$ cat config.mk
export PLATFORM = asap7
export DESIGN_NAME = vga_sync_monitor
export DESIGN_NICKNAME = d
export VERILOG_FILES = /design/src/rtl/vga_sync_monitor.sv
export SDC_FILE = /design/constraint.sdc
export NUM_CORES = 1
export LEC_CHECK = 0
export BUFFER_PORTS_ARGS = -buffer_cell BUFx2_ASAP7_75t_R
export CAP_MARGIN = 20
export CORE_MARGIN = 1.5
export CORE_UTILIZATION = 64
export CORNER = TC
export DETAILED_ROUTE_END_ITERATION = 16
export PLACE_DENSITY = 0.87
export SLEW_MARGIN = 30
export SYNTH_ARGS = -nofsm -noshare
export SYNTH_HDL_FRONTEND = slang
export SYNTH_SLANG_ARGS = --single-unit
$ cat constraint.sdc
# times in ps, capacitances in fF
create_clock -name clk -period 1350 [get_ports clk]
set_clock_uncertainty 10 [all_clocks]
set_input_delay 67.5 -clock clk [delete_from_list [all_inputs] [get_ports clk]]
set_output_delay 67.5 -clock clk [all_outputs]
set_load 3 [all_outputs]
$ cat src/rtl/vga_sync_monitor.sv
// VGA receive-side monitor: recovers x/y from hsync/vsync, checks line/frame timing,
// declares lock and signs every locked frame. Define VGA_MON_CRC_EN for a CRC-16-CCITT signature.
module vga_sync_monitor #(
    parameter int CD          = 12,
    parameter int HD          = 640,
    parameter int HF          = 16,
    parameter int HB          = 48,
    parameter int HR          = 96,
    parameter int VD          = 480,
    parameter int VF          = 10,
    parameter int VB          = 33,
    parameter int VR          = 2,
    parameter int LOCK_FRAMES = 2
) (
    input  logic          clk,
    input  logic          reset,
    input  logic          pix_tick,
    input  logic          hsync_in,
    input  logic          vsync_in,
    input  logic [CD-1:0] rgb_in,
    output logic [10:0]   x,
    output logic [10:0]   y,
    output logic          video_on,
    output logic          locked,
    output logic [10:0]   h_total,
    output logic [10:0]   v_total,
    output logic [15:0]   frame_sum,
    output logic          frame_done,
    output logic          sync_err
);
    localparam int HT = HD + HF + HB + HR;
    localparam int VT = VD + VF + VB + VR;
    localparam logic [10:0] HT_L    = 11'(HT);
    localparam logic [10:0] VT_L    = 11'(VT);
    localparam logic [10:0] WD_L    = 11'(2 * HT);
    localparam logic [10:0] HD_L    = 11'(HD);
    localparam logic [10:0] VD_L    = 11'(VD);
    localparam logic [11:0] XOFF    = 12'(HD + HF);
    localparam logic [11:0] YOFF    = 12'(VD + VF);
    localparam logic [10:0] CNT_MAX = 11'h7FF;
    localparam logic [7:0]  LOCK_L  = 8'(LOCK_FRAMES);
`ifdef VGA_MON_CRC_EN
    localparam logic [15:0] SIG_INIT = 16'hFFFF;
`else
    localparam logic [15:0] SIG_INIT = 16'h0000;
`endif

    typedef enum logic [1:0] {
        SEARCH  = 2'd0,
        MEASURE = 2'd1,
        LOCKED  = 2'd2
    } state_t;

    function automatic logic [10:0] sat_inc(input logic [10:0] v);
        return (v == CNT_MAX) ? CNT_MAX : v + 11'd1;
    endfunction

    // Counters are zeroed at the sync edge, so shift by display+front porch and fold once.
    function automatic logic [10:0] wrap_coord(input logic [10:0] cnt, input logic [11:0] off,
                                               input int total);
        logic [11:0] sum;
        sum = {1'b0, cnt} + off;
        if (sum >= 12'(total)) sum = sum - 12'(total);
        return sum[10:0];
    endfunction

    function automatic logic [15:0] sig_step(input logic [15:0] acc, input logic [CD-1:0] pix);
`ifdef VGA_MON_CRC_EN
        logic [15:0] c;
        c = acc;
        for (int i = CD - 1; i >= 0; i--) begin
            if (c[15] ^ pix[i]) c = {c[14:0], 1'b0} ^ 16'h1021;
            else                c = {c[14:0], 1'b0};
        end
        return c;
`else
        return acc + 16'(pix);
`endif
    endfunction

    state_t      state_q, state_d;
    logic [7:0]  good_q, good_d;
    logic        hs_q, hs_d, vs_q, vs_d;
    logic [10:0] hcnt_q, hcnt_d, vcnt_q, vcnt_d;
    logic [10:0] h_total_q, h_total_d, v_total_q, v_total_d;
    logic [10:0] x_q, x_d, y_q, y_d;
    logic        h_bad_q, h_bad_d;
    logic        locked_q, locked_d, video_on_q, video_on_d;
    logic        frame_done_q, frame_done_d, sync_err_q, sync_err_d;
    logic [15:0] acc_q, acc_d, frame_sum_q, frame_sum_d;

    logic        h_fall, v_fall, h_len_ok, v_len_ok, frame_ok, wd_trip, lock_fail;
    logic [10:0] hcnt_inc, vcnt_inc, v_len;

    always_comb begin
        h_fall    = pix_tick && hs_q && !hsync_in;
        v_fall    = pix_tick && vs_q && !vsync_in;
        hcnt_inc  = sat_inc(hcnt_q);
        vcnt_inc  = sat_inc(vcnt_q);
        // A line edge coinciding with the frame edge still belongs to the closing frame.
        v_len     = h_fall ? vcnt_inc : vcnt_q;
        h_len_ok  = (hcnt_inc == HT_L);
        v_len_ok  = (v_len == VT_L);
        frame_ok  = v_len_ok && !h_bad_q && !(h_fall && !h_len_ok);
        wd_trip   = pix_tick && !h_fall && (hcnt_inc == WD_L);
        lock_fail = (state_q == LOCKED) && ((h_fall && !h_len_ok) || (v_fall && !v_len_ok));
    end

    always_comb begin
        hs_d      = hs_q;
        vs_d      = vs_q;
        hcnt_d    = hcnt_q;
        vcnt_d    = vcnt_q;
        h_total_d = h_total_q;
        v_total_d = v_total_q;
        h_bad_d   = h_bad_q;
        x_d       = x_q;
        y_d       = y_q;
        if (pix_tick) begin
            hs_d = hsync_in;
            vs_d = vsync_in;
            if (h_fall) begin
                h_total_d = hcnt_inc;
                hcnt_d    = '0;
                vcnt_d    = vcnt_inc;
                if (!h_len_ok) h_bad_d = 1'b1;
            end else begin
                hcnt_d = hcnt_inc;
            end
            if (v_fall) begin
                v_total_d = v_len;
                vcnt_d    = '0;
            end
            // Errors already reported do not count against the next frame's measurement.
            if (v_fall || lock_fail || wd_trip) h_bad_d = 1'b0;
            x_d = wrap_coord(hcnt_d, XOFF, HT);
            y_d = wrap_coord(vcnt_d, YOFF, VT);
        end
    end

    always_comb begin
        state_d = state_q;
        good_d  = good_q;
        if (wd_trip) begin
            state_d = SEARCH;
            good_d  = '0;
        end else begin
            unique case (state_q)
                SEARCH: begin
                    if (v_fall) begin
                        state_d = MEASURE;
                        good_d  = '0;
                    end
                end
                MEASURE: begin
                    if (v_fall) begin
                        if (!frame_ok) begin
                            good_d = '0;
                        end else if (good_q + 8'd1 >= LOCK_L) begin
                            state_d = LOCKED;
                            good_d  = '0;
                        end else begin
                            good_d = good_q + 8'd1;
                        end
                    end
                end
                LOCKED: begin
                    if (lock_fail) begin
                        state_d = MEASURE;
                        good_d  = '0;
                    end
                end
                default: begin
                    state_d = SEARCH;
                    good_d  = '0;
                end
            endcase
        end
    end

    always_comb begin
        locked_d     = (state_d == LOCKED);
        sync_err_d   = wd_trip || lock_fail || ((state_q == MEASURE) && v_fall && !frame_ok);
        frame_done_d = (state_q == LOCKED) && v_fall && !lock_fail && !wd_trip;
        video_on_d   = locked_d && (x_d < HD_L) && (y_d < VD_L);
    end

    always_comb begin
        acc_d       = acc_q;
        frame_sum_d = frame_sum_q;
        if (pix_tick && video_on_d) acc_d = sig_step(acc_q, rgb_in);
        if (frame_done_d) begin
            frame_sum_d = acc_d;
            acc_d       = SIG_INIT;
        end
        if ((state_q == LOCKED) && (state_d != LOCKED)) acc_d = SIG_INIT;
    end

    always_ff @(posedge clk) begin
        if (reset) begin
            state_q <= SEARCH;
            good_q  <= '0;
        end else begin
            state_q <= state_d;
            good_q  <= good_d;
        end
    end

    always_ff @(posedge clk) begin
        if (reset) begin
            hs_q         <= 1'b0;
            vs_q         <= 1'b0;
            hcnt_q       <= '0;
            vcnt_q       <= '0;
            h_total_q    <= '0;
            v_total_q    <= '0;
            h_bad_q      <= 1'b0;
            x_q          <= '0;
            y_q          <= '0;
            locked_q     <= 1'b0;
            video_on_q   <= 1'b0;
            frame_done_q <= 1'b0;
            sync_err_q   <= 1'b0;
            acc_q        <= SIG_INIT;
            frame_sum_q  <= '0;
        end else begin
            hs_q         <= hs_d;
            vs_q         <= vs_d;
            hcnt_q       <= hcnt_d;
            vcnt_q       <= vcnt_d;
            h_total_q    <= h_total_d;
            v_total_q    <= v_total_d;
            h_bad_q      <= h_bad_d;
            x_q          <= x_d;
            y_q          <= y_d;
            locked_q     <= locked_d;
            video_on_q   <= video_on_d;
            frame_done_q <= frame_done_d;
            sync_err_q   <= sync_err_d;
            acc_q        <= acc_d;
            frame_sum_q  <= frame_sum_d;
        end
    end

    assign x          = x_q;
    assign y          = y_q;
    assign video_on   = video_on_q;
    assign locked     = locked_q;
    assign h_total    = h_total_q;
    assign v_total    = v_total_q;
    assign frame_sum  = frame_sum_q;
    assign frame_done = frame_done_q;
    assign sync_err   = sync_err_q;

endmodule

# --- After elaboration in Yosys (flattened, before gate mapping) ---
# Index checks and enable logic that the tools add are counted.
word_totals:
  reg_bits: 115
  wordCells: 114
op_classes:
  n_addsub: 8
  order_cmp: 5
  eq_ne: 13
  n_mux: 28
  n_reduce_logical: 43
ops:
  columns: ["operator", "n"]
  rows:
  - ["2-to-1 mux 11 bit", 11]
  - ["2-to-1 mux 8 bit", 5]
  - ["equality test 11 bit, second input constant", 3]
  - [">= comparator 12 x 10 -> 1 bit, second input constant", 2]
  - ["case mux 8 bit (3 select lines)", 1]
  - ["adder 11 x 1 -> 11 bit, second input constant", 2]
  - ["equality test 11 x 10 -> 1 bit, second input constant", 2]
  - ["subtractor 11 x 10 -> 11 bit, second input constant", 2]
  - ["logical AND 1 bit", 20]
  - ["adder 16 x 12 -> 16 bit", 1]
  - ["2-to-1 mux 16 bit", 1]
  - ["adder 11 x 10 -> 12 bit, second input constant", 1]
  - ["adder 11 x 9 -> 12 bit, second input constant", 1]
  - ["2-to-1 mux 2 bit", 6]
  - ["< comparator 11 x 10 -> 1 bit, second input constant", 1]
  - ["< comparator 11 x 9 -> 1 bit, second input constant", 1]
  - ["logical NOT 1 bit", 10]
  - ["adder 8 x 1 -> 8 bit, second input constant", 1]
  - [">= comparator 8 x 2 -> 1 bit, second input constant", 1]
  - ["!= test 2 bit, second input constant", 4]
  - ["case mux 2 bit (3 select lines)", 1]
  - ["AND reduction 3 bit", 2]
  - ["logical OR 1 bit", 5]
  - ["equality test 2 bit, second input constant", 2]
  - ["8 further kinds", 11]

# --- Logic depth before layout (Yosys ltp) ---
# Gate-level depths: netlist (run 1).
logic_depth:
  depth_word: 16
  ltp_mapped: 22

# --- Least setup slack after synthesis (run 1) ---
# Ideal clock, no wire load.
synth_timing:
  path_kind: "in2reg"
  startpoint: "input port rgb_in[0]"
  endpoint: "register frame_sum_q[15] (netlist: frame_sum[15])"
  arrival_ps: 593.8
  t_required_ps: 1333.6
  setup_slack_ps: 739.8
  path_stages: 21
  path_cell_list: "AND2x2 > FAx1 > INVx1 > FAx1 > INVx1 > FAx1 > INVx1 > FAx1 > MAJx2 > MAJx2 > MAJx2 > MAJx2 > INVx1 > MAJx2 > MAJx2 > FAx1 > OR2x2 > OR3x1 > OR4x1 > OR2x2 > AO32x1"
synth_between:
  elab_chain_len: 2
synth_lines:
  columns: ["element", "line", "text"]
  rows:
  - ["start, declared", "20", "input logic [CD-1:0] rgb_in,"]
  - ["adder 16 x 12 -> 16 bit", "77", "return acc + 16'(pix);"]
  - ["2-to-1 mux 16 bit", "191", "if (pix_tick && video_on_d) acc_d = sig_step(acc_q, rgb_in);"]
  - ["end signal, assigned", "241", "frame_sum_q <= frame_sum_d;"]
  - ["end, declared", "90", "logic [15:0] acc_q, acc_d, frame_sum_q, frame_sum_d;"]
# Every way passes these cells.
# A chain may end at the register's enable or synchronous reset.

# --- Worst setup path in the final report (run 1) ---
layout_timing:
  startpoint: "input port pix_tick"
  endpoint: "register acc_q[7]"
layout_between:
  elab_chain_len: 16
  word_cells_on_any_way: 52
  classes_between: "add/sub: 4; order compare: 4; eq/ne: 3; mux: 16; reduce/logical: 25"
layout_lines:
  columns: ["element", "line", "text"]
  rows:
  - ["start, declared", "17", "input logic pix_tick,"]
  - ["branches (longest 16 deep; another with adder 11 x 9 -> 12 bit)", null, null]
  - ["end signal, assigned", "224", "acc_q <= SIG_INIT;"]
  - ["end signal, assigned", "240", "acc_q <= acc_d;"]
  - ["end, declared", "90", null]
# Several ways; the timed one is not identified. The select of a mux whose other input is x is not followed.

==> metrics.txt, run 1 <==
status complete, no violations; Routed WL per cell approximately 2.1 µm; vias in the first global route between 6000 and 7000; Setup crit end kind flip-flop; Core Util, Final 70.4%; post-DP HPWL ~1400 µm; critical register-to-register path startpoint hs_q; CTS tree done; drt drc 0; Iter 0 DRT Violations around 210; startpoint types input port; gr usage total around a tenth; Buf/Inv on CP 3; DP Area 99.6 µm²; r2r setup slk ~660 ps; FMAX approximately 1300 MHz; Slew headroom between 30 and 40%; root buffer cell BUFx4; max-slew violations 0; number of diodes 0; Routed WL approximately 1900 µm; Fin Setup TNS 0 ps; nets ~840; dominant synthesized flop cell DFFHQNx1; M4 wire len approximately 190 µm; clock sinks just over 100; Mapped Avg Cell Area about 0.12 µm²; Final Instance Area 102 µm²; hold path depth 3; crit share post-route between 50 and 60%; R2R cell count 12; most frequent cells in the layout INVx1, DFFHQNx1, BUFx2, OA211x2, AO21x1; Mapped Cells 779; max incr delay on CP 100 ps; RSZ-0062 raised after global routing no; crit path kind input port to flip-flop; commonest non-fill, non-tap cell in the layout INVx1; post-layout min period between 700 and 800 ps; wl on M2 around 680 µm; min-delay worst type input port to flip-flop; DRT Pass-1 Iters 5; Syn Std Cell Area about 96 µm²; Antenna Violating Nets Remaining 0; Resized cells post-CTS 0; post-CTS setup buffer count 0; Worst Path Max Fanout 46; Die X roughly 15 µm; grt total ovfl 0; Synth Warn # 1; P_leak 96.5 nW; cell mode on critical path OA21x2; M3 WL between 1000 and 1500 µm; Yosys cell types 45; hold endpoint vs_q; # port buffers 80; Final setup viols 0; Starting Density between 60% and 70%; vias 7179; register bit total from synthesis roughly 100; CP Cell Sequence BUFx2 > BUFx3 > INVx3 > OR4x1 > OR3x1 > AO33x2 > AND4x2 > NAND2x1 > XNOR2x2 > OA21x2 > OA21x2 > OR5x1 > NAND3x1 > AND3x2; num rows 44; Req. time, crit path approximately 1400 ps; Ports 81; Hold-fix buffers, CTS 0; total CTS buffers 9; RD Place Congestion around 0.56; Tot Pwr 186 µW; Final Hold Viols 0; full die area roughly 230 µm²; # Max-Cap Violations 0; CP Data Arrival Time 796 ps; worst min-delay path startpoint vsync_in; Vias/cell between 7 and 8; Slowest-stage cell, CP OR5x1; worst skew pair latency approximately 70 ps; Max IR drop VDD 838 µV; syn_nets around 800; CORE AREA about 140 µm²; Max H-tree Level 3; worst reg2reg endpoint acc_q[7]; crit-path leading delay family simple AND/OR/NAND/NOR gates; Post-synth ARST share 0%; sequential share of the synthesized area around a third; Die Y 15.2 µm; Layout Area Growth over Synthesis 6.88%; Cell Pwr Density about 1800 mW/mm²; Clock Pin Slew Worst Setup and Hold Paths 31 ps; worst-case clock buffer depth 2; first-pass GRT wire length between 3000 and 4000 µm; largest net degree at the start of global routing 50; Worst-Margin Slew approximately 210 ps; fillers roughly 750; share of cells above drive strength 1 between 30 and 40%
synthesized netlist by cell type (2+ instances only):
cell type,number,area share [%]
OA31x2,6,1.4
AO31x2,7,1.7
OR5x1,5,0.61
OA21x2,22,2.4
AO22x1,14,1.9
AND4x1,8,0.85
AO32x1,6,0.73
XNOR2x2,24,4.0
AOI211x1,11,2.0
OR2x2,15,1.4
INVx1,128,5.9
OR3x1,38,3.5
DFFHQNx1,103,31
OAI22x1,2,0.31
OA211x2,50,6.1
AOI21x1,11,1.3
FAx1,5,1.1
NOR2x1,28,2.6
AND2x2,30,2.7
AOI22x1,3,0.46
AND5x1,8,0.98
AND4x2,2,0.24
AO21x1,48,4.4
BUFx6f,4,0.61
NOR3x1,5,0.84
NAND2x1,40,3.7
NAND3x1,7,1.2
BUFx3,9,0.82
OA22x2,3,0.46
AND3x2,8,0.85
OR4x1,20,2.1
BUFx2,39,3.0
XOR2x2,7,1.2
OAI21x1,8,0.98
AND3x1,33,3.0
MAJx2,13,1.8
layout make-up:
| cell class | count | area [µm²] | area share (%) |
|---|---|---|---|
| inverter | 129 | 5.67 | 5.56 |
| clock inverter | 3 | 0.350 | 0.343 |
| timing repair buffer | 84 | 6.30 | 6.17 |
| sequential | 103 | 30.0 | 29.4 |
| multi-input combinational | 494 | 55.3 | 54.2 |
| tap | 88 | 2.57 | 2.51 |
| clock buffer | 13 | 1.84 | 1.80 |
through the flow:
step	setup WS, ps	cells	hold slack, ps
after detailed placement	546	896	48.3
after CTS	621	912	10.9
after global routing	589	914	10.2
after floorplan	740	779	46.4
after global placement	556	896	48.5
final	600	914	14.9
worst max path at each step:
stage / endpoint / cells after the start / start
final: acc_q[7] / 14 / pix_tick
after global routing: acc_q[7] / 14 / pix_tick
after CTS: acc_q[7] / 13 / pix_tick
after detailed placement: acc_q[7] / 13 / pix_tick
after global placement: acc_q[10] / 13 / pix_tick
after floorplan: frame_sum[15] / 21 / rgb_in[0]
registers in the layout, summed over array words and instances, names as in the netlist:
register / cells
frame_done: 1
state_q: 2
h_total: 11
y: 11
vs_q: 1
hcnt_q: 11
frame_sum: 16
v_total: 11
good_q: 1
sync_err: 1
x: 7
h_bad_q: 1
video_on: 1
hs_q: 1
vcnt_q: 11
acc_q: 16
logic make-up after synthesis:
kind of cell | count (synthesis) | synth area share [%]
AO/OA/AOI/OAI | 195 | 24.8
XOR/XNOR | 31 | 5.21
adder cells (fa/ha/maj) | 18 | 2.85
buffers and inverters | 182 | 10.6
flip-flops | 103 | 31.4
AND/OR/NAND/NOR | 250 | 25.0
worst register-to-register path: cells and delay by family, from the launching register on:
family,cells,stage delay (ps)
compound gates,4,169
buf+inv,1,26
flops,1,77
simple gates,7,399
per-layer routing:
metal | part of all wire, % | vias to the layer above | global-route usage (%)
M6 | 0 | 0 | 0
M1 | - | 2748 | -
M2 | 35 | 3847 | 21.9
M7 | 0 | - | 0
M4 | 9.8 | 83 | 2.05
M5 | 3.6 | 0 | 2.92
M3 | 52 | 501 | 22.2
where the power goes:
| group | internal, mW | leakage (nW) | switching, mW |
|---|---|---|---|
| logic | 0.0131 | 70.8 | 0.0169 |
| registers | 0.0929 | 22.8 | 0.00239 |
| clock network | 0.0280 | 2.93 | 0.0326 |
| total | 0.134 | 96.5 | 0.0519 |
Power figures use the tool's default switching activity.
==> run 2, diff against run 1 <==
ABC_AREA = 1   (was unset)
CORE_UTILIZATION = 54   (was 64)
PLACE_DENSITY = 0.79   (was 0.87)
clock period = 660 ps   (was 1350 ps; I/O delays follow)
==> run 2 against run 1 <==
Setup slack got worse by 550 ps. Non-clock buffer count up 10. Sequential power is 100% higher. Combinational power is 95% higher. Synthesized cell count is 12% higher. Largest cell class unchanged.
==> metrics.txt, run 2 <==
status complete, no violations; first-pass GRT wire length between 3000 and 4000 µm; Mapped Cells between 800 and 900; top post-synthesis cells by count INVx1, NOR2x1, DFFHQNx1; P_leak ~100 nW; Vias/cell ~6.4; startpoint types flip-flop; CP Data Arrival Time between 600 and 700 ps; Req. time, crit path about 700 ps; crit path kind flip-flop to flip-flop; Fin Setup TNS 0 ps; post-DP HPWL between 1000 and 1500 µm; Clock Pin Slew Worst Setup and Hold Paths 32 ps; CTS tree done; Iter 0 DRT Violations 77; Slew headroom 42.0%; most frequent cells in the layout INVx1, NOR2x1, DFFHQNx1, NAND2x1, BUFx2; Hold WS 7.55 ps; critical register-to-register path startpoint vcnt_q[0]; post-layout min period 613 ps; max-slew violations 0; Worst-Margin Slew about 190 ps; FMAX roughly 1600 MHz; simple-gate share of the synthesized area between 30% and 40%; Max IR drop VDD 1530 µV; Antenna Violating Nets Remaining 0; cell types occupying the most area after synthesis DFFHQNx1, NOR2x1, NAND2x1; setup ws final ~47 ps; register bit total from synthesis about 100; Worst Path Max Fanout 6; drt drc 0; Routed WL between 1500 and 2000 µm; pre-CTS WS around 28 ps; top-count cell post-synth INVx1; min-delay worst type input port to flip-flop; Worst Setup SP vcnt_q[0]; Max H-tree Level 3; root buffer cell BUFx4; Die X 16.8 µm; gr usage total 8.04%; # Max-Cap Violations 0; CORE AREA about 190 µm²; Final setup viols 0; max incr delay on CP 77 ps; sequential share of the synthesized area 29.0%; dominant synthesized flop cell DFFHQNx1; CP Cell Sequence NOR2x1 > NAND2x1 > NOR2x1 > NAND2x1 > OAI21x1 > AOI21x1 > AOI21x1 > NOR2x1 > NAND2x1 > AOI211x1 > INVx1 > AOI21x1 > OAI21x1 > NAND2x2 > NOR2x2 > NAND2x2 > NAND3x2 > BUFx6f > NOR2x2 > NOR2x1 > NOR2x1; fillers 1029; Final Hold Viols 0; num rows 50; Buf/Inv on CP 2; wl on M2 just under 800 µm; Core Util, Final 60.2%; crit-path leading delay family simple AND/OR/NAND/NOR gates; Yosys cell types 37; worst-case clock buffer depth 2; vias just under 7000; grt total ovfl 0; full die area ~280 µm²; Mapped Avg Cell Area roughly 0.12 µm²; Die Y around 17 µm; M3 WL 883 µm; area leader, netlist DFFHQNx1; share of cells above drive strength 1 between 20 and 30%; DRT Pass-1 Iters 3; commonest non-fill, non-tap cell in the layout INVx1; Cell Pwr Density around 3100 mW/mm²; largest family of logic cells by synthesized area simple AND/OR/NAND/NOR gates; Layout Area Growth over Synthesis 8.50%; Syn Std Cell Area about 100 µm²; syn_nets slightly below 900; Setup crit end kind flip-flop; xor-xnor portion of the synthesized cell area 6.23%; Compound-Gate Fraction of Synth Area between 20% and 30%; largest net degree at the start of global routing 38; # port buffers 80; adder-cell area share of the yosys netlist 0.986%; worst min-delay path startpoint hsync_in; cell mode on critical path NOR2x1; Starting Density 55.5%; worst skew pair latency 68 ps; vias in the first global route approximately 6300; M4 wire len between 100 and 150 µm; RD Place Congestion 0.563; Post-synth ARST share 0%; nets 965; Synth Warn # 1; Slowest-stage cell, CP DFFHQNx1; total CTS buffers 9; clock sinks between 100 and 150; Synth top area share slightly below 30%; number of diodes 0; Tot Pwr 352 µW; RSZ-0062 raised after global routing no; Routed WL per cell approximately 1.7 µm; crit share post-route between 90% and 100%; Ports about 80
run 2: what timing repair did:
action / in CTS / in global routing
hold buffers: 0 / 0
endpoints found under the hold margin: 0 / 0
endpoints found under the setup margin: 0 / 14
gates resized for setup: 0 / 0
setup buffers: 0 / 6
run 2: cells by family after synthesis:
kind of cell               Yosys count
DFF                                103
adders and majority gates            5
xor gates and xnor gates            40
buffers and inverters              206
and+or+nand+nor                    315
AOI/OAI and AO/OA                  203
run 2: path summary, 6_finish.rpt:
| check | to | slack (ps) | cells after the start |
|---|---|---|---|
| setup / recovery | acc_q[12] | 47 | 21 |
| hold / removal | hs_q | 8 | 4 |
| setup reg to reg | acc_q[12] | 47 | 21 |
| hold reg to reg | x[6] | 50 | 1 |
run 2: area by class of cell:
cell class	count	area (µm²)	area share, %
Clock buffer	12	1.31	1.17
Clock inverter	4	0.335	0.299
Inverter	172	7.63	6.79
Multi-Input combinational cell	563	62.9	56.1
Sequential cell	103	30.0	26.7
Tap cell	100	2.92	2.60
Timing Repair Buffer	94	7.12	6.34
run 2: power breakdown:
group          switching (mW)  internal [mW]  total [mW]  leakage, nW
combinational          0.0358         0.0227      0.0586         78.8
clock                  0.0631         0.0383       0.101         1.97
sequential            0.00285          0.189       0.192         22.8
run 2: per-layer routing:
layer  share of wire (%)  vias up  global-route usage [%]
M3                    48      278                    16.1
M4                   7.8       42                    2.65
M7                     0        -                       0
M1                     -     2826                       -
M5                   1.4        0                    1.14
M2                    42     3589                    19.0
M6                     0        0                       0
run 2: worst min-delay path: cells and delay by family:
kind / cells / cell delay, ps
buffers and inverters: 2 / 26
AO/OA/AOI/OAI: 1 / 34
AND/OR/NAND/NOR: 1 / 9
run 2: metrics by stage:
stage | cells | instance area (µm²)
floorplan | 872 | 103
global placement | 1026 | 110
detailed placement | 1026 | 110
CTS | 1042 | 112
global route | 1048 | 112
finish | 1048 | 112
==> run 3, diff against run 2 <==
ABC_AREA = unset   (was 1)
==> run 3 against run 2 <==
First-iteration DRC count rose to 3.1 times the previous value. Non-clock buffer count rose by 9. Critical path depth is 1 higher. Critical path type unchanged.
==> metrics.txt, run 3 (synthesized netlist as in run 1, its figures left out) <==
status complete, no violations; Starting Density a little under three fifths; pre-CTS WS 24.4 ps; Final setup viols 0; clock sinks approximately 100; Iter 0 DRT Violations 239; hold path depth 3; vias 7215; crit-path leading delay family adder cells; commonest non-fill, non-tap cell in the layout INVx1; drt drc 0; CP Data Arrival Time between 600 and 700 ps; P_sw between 100 and 150 µW; Req. time, crit path ~710 ps; num rows 48; cell mode on critical path MAJx2; most frequent cells in the layout INVx1, DFFHQNx1, BUFx2, OA211x2, AO21x1; Final Instance Area 104 µm²; Final Non-Filler Cells about 940; clock power share 29.2%; FMAX around 1600 MHz; RD Place Congestion just under 0.6; post-layout min period between 600 and 700 ps; # port buffers 80; nets 862; R2R cell count 22; P_leak 98.1 nW; Routed WL per cell 2.09 µm; Max IR drop VDD 1340 µV; CORE AREA between 150 and 200 µm²; worst-case clock buffer depth 2; CP Cell Sequence INVx1 > AND2x2 > FAx1 > INVx1 > FAx1 > INVx1 > FAx1 > INVx1 > FAx1 > MAJx2 > MAJx2 > MAJx2 > MAJx2 > INVx1 > MAJx2 > MAJx2 > FAx1 > OR2x2 > OR3x1 > OR4x1 > OR2x2 > AO32x1; gr usage total under 10%; worst skew pair latency 69 ps; Hold WS about 6.3 ps; Die Y roughly 16 µm; post-DP HPWL 1460 µm; startpoint types flip-flop; # Max-Cap Violations 0; Fin Setup TNS 0 ps; crit share post-route 97.2%; Worst-Margin Slew 152 ps; Sequential Power Share between 50% and 60%; Buf/Inv on CP 5; vias in the first global route ~6600; largest net degree at the start of global routing between 40 and 50; share of cells above drive strength 1 between 30% and 40%; combinational share of power between 10% and 20%; CTS tree done; grt total ovfl 0; setup ws final 18.5 ps; Tot Pwr between 300 and 400 µW; Routed WL 1960 µm; Clock Pin Slew Worst Setup and Hold Paths ~32 ps; max incr delay on CP ~58 ps; crit path kind flip-flop to flip-flop; Max H-tree Level 3; Cell Pwr Density about 3500 mW/mm²; RSZ-0062 raised after global routing no; DRT Pass-1 Iters 4; Internal 257 µW; Vias/cell between 7 and 8; number of diodes 0; Layout Area Growth over Synthesis 8.61%; full die area ~270 µm²; Final Hold Viols 0; root buffer cell BUFx4; placed cell count approximately 920; Die X about 16 µm; sw frac a little under 30%; Resized cells post-CTS 0; Slew headroom between 50% and 60%; Setup crit end kind flip-flop; Antenna Violating Nets Remaining 0; Worst path depth 22; Core Util, Final between 60% and 70%; min-delay worst type input port to flip-flop; Worst Path Max Fanout 3; Ports a little over 80; Slowest-stage cell, CP DFFHQNx1; total CTS buffers 9; first-pass GRT wire length 3150 µm; max-slew violations 0; DP Area just over 100 µm²
run 3: worst register-to-register path: stages, from the launching register on:
cell and delay, ps:
DFFHQNx1 58, INVx1 18, AND2x2 24, FAx1 16
INVx1 18, FAx1 19, INVx1 19, FAx1 26
INVx1 22, FAx1 27, MAJx2 36, MAJx2 30
MAJx2 30, MAJx2 32, INVx1 13, MAJx2 25
MAJx2 26, FAx1 22, OR2x2 31, OR3x1 29
OR4x1 46, OR2x2 31, AO32x1 33
run 3: cell type report:
cell class	count	area, µm²
Fill cell	883	68.4
Sequential cell	103	30.0
Inverter	129	5.67
Tap cell	96	2.80
Clock buffer	12	1.31
Clock inverter	4	0.831
Multi-Input combinational cell	494	55.3
Timing Repair Buffer	103	7.76
run 3: layer usage:
layer	wire, µm	share of wire [%]	GRT usage (%)
M2	722	37	20.2
M3	993	51	18.6
M4	183	9.3	2.20
M5	63	3.2	2.18
M6	0	0	0
M7	0	0	0
run 3: power by group through the flow:
stage | registers, mW | logic [mW] | clock network (mW)
2_1_floorplan | 0.202 | 0.0542 | 0
3_3_place_gp | 0.203 | 0.0615 | 0
3_5_place_dp | 0.203 | 0.0622 | 0
4_1_cts | 0.195 | 0.0631 | 0.107
5_1_grt | 0.195 | 0.0660 | 0.112
6_report | 0.195 | 0.0629 | 0.106
run 3: final timing paths:
| path | start | to | slack, ps |
|---|---|---|---|
| worst min register to register | h_total[2] | h_total[2] | 47 |
| worst max register to register | acc_q[0] | frame_sum[14] | 19 |
| worst max-delay path | acc_q[0] | frame_sum[14] | 19 |
| worst min-delay path | hsync_in | hs_q | 6 |
run 3: repair_timing:
action / in CTS / in global routing
hold buffers: 6 / 0
endpoints found under the hold margin: 3 / 0
setup buffers: 0 / 2
setup endpoints to repair: 0 / 2
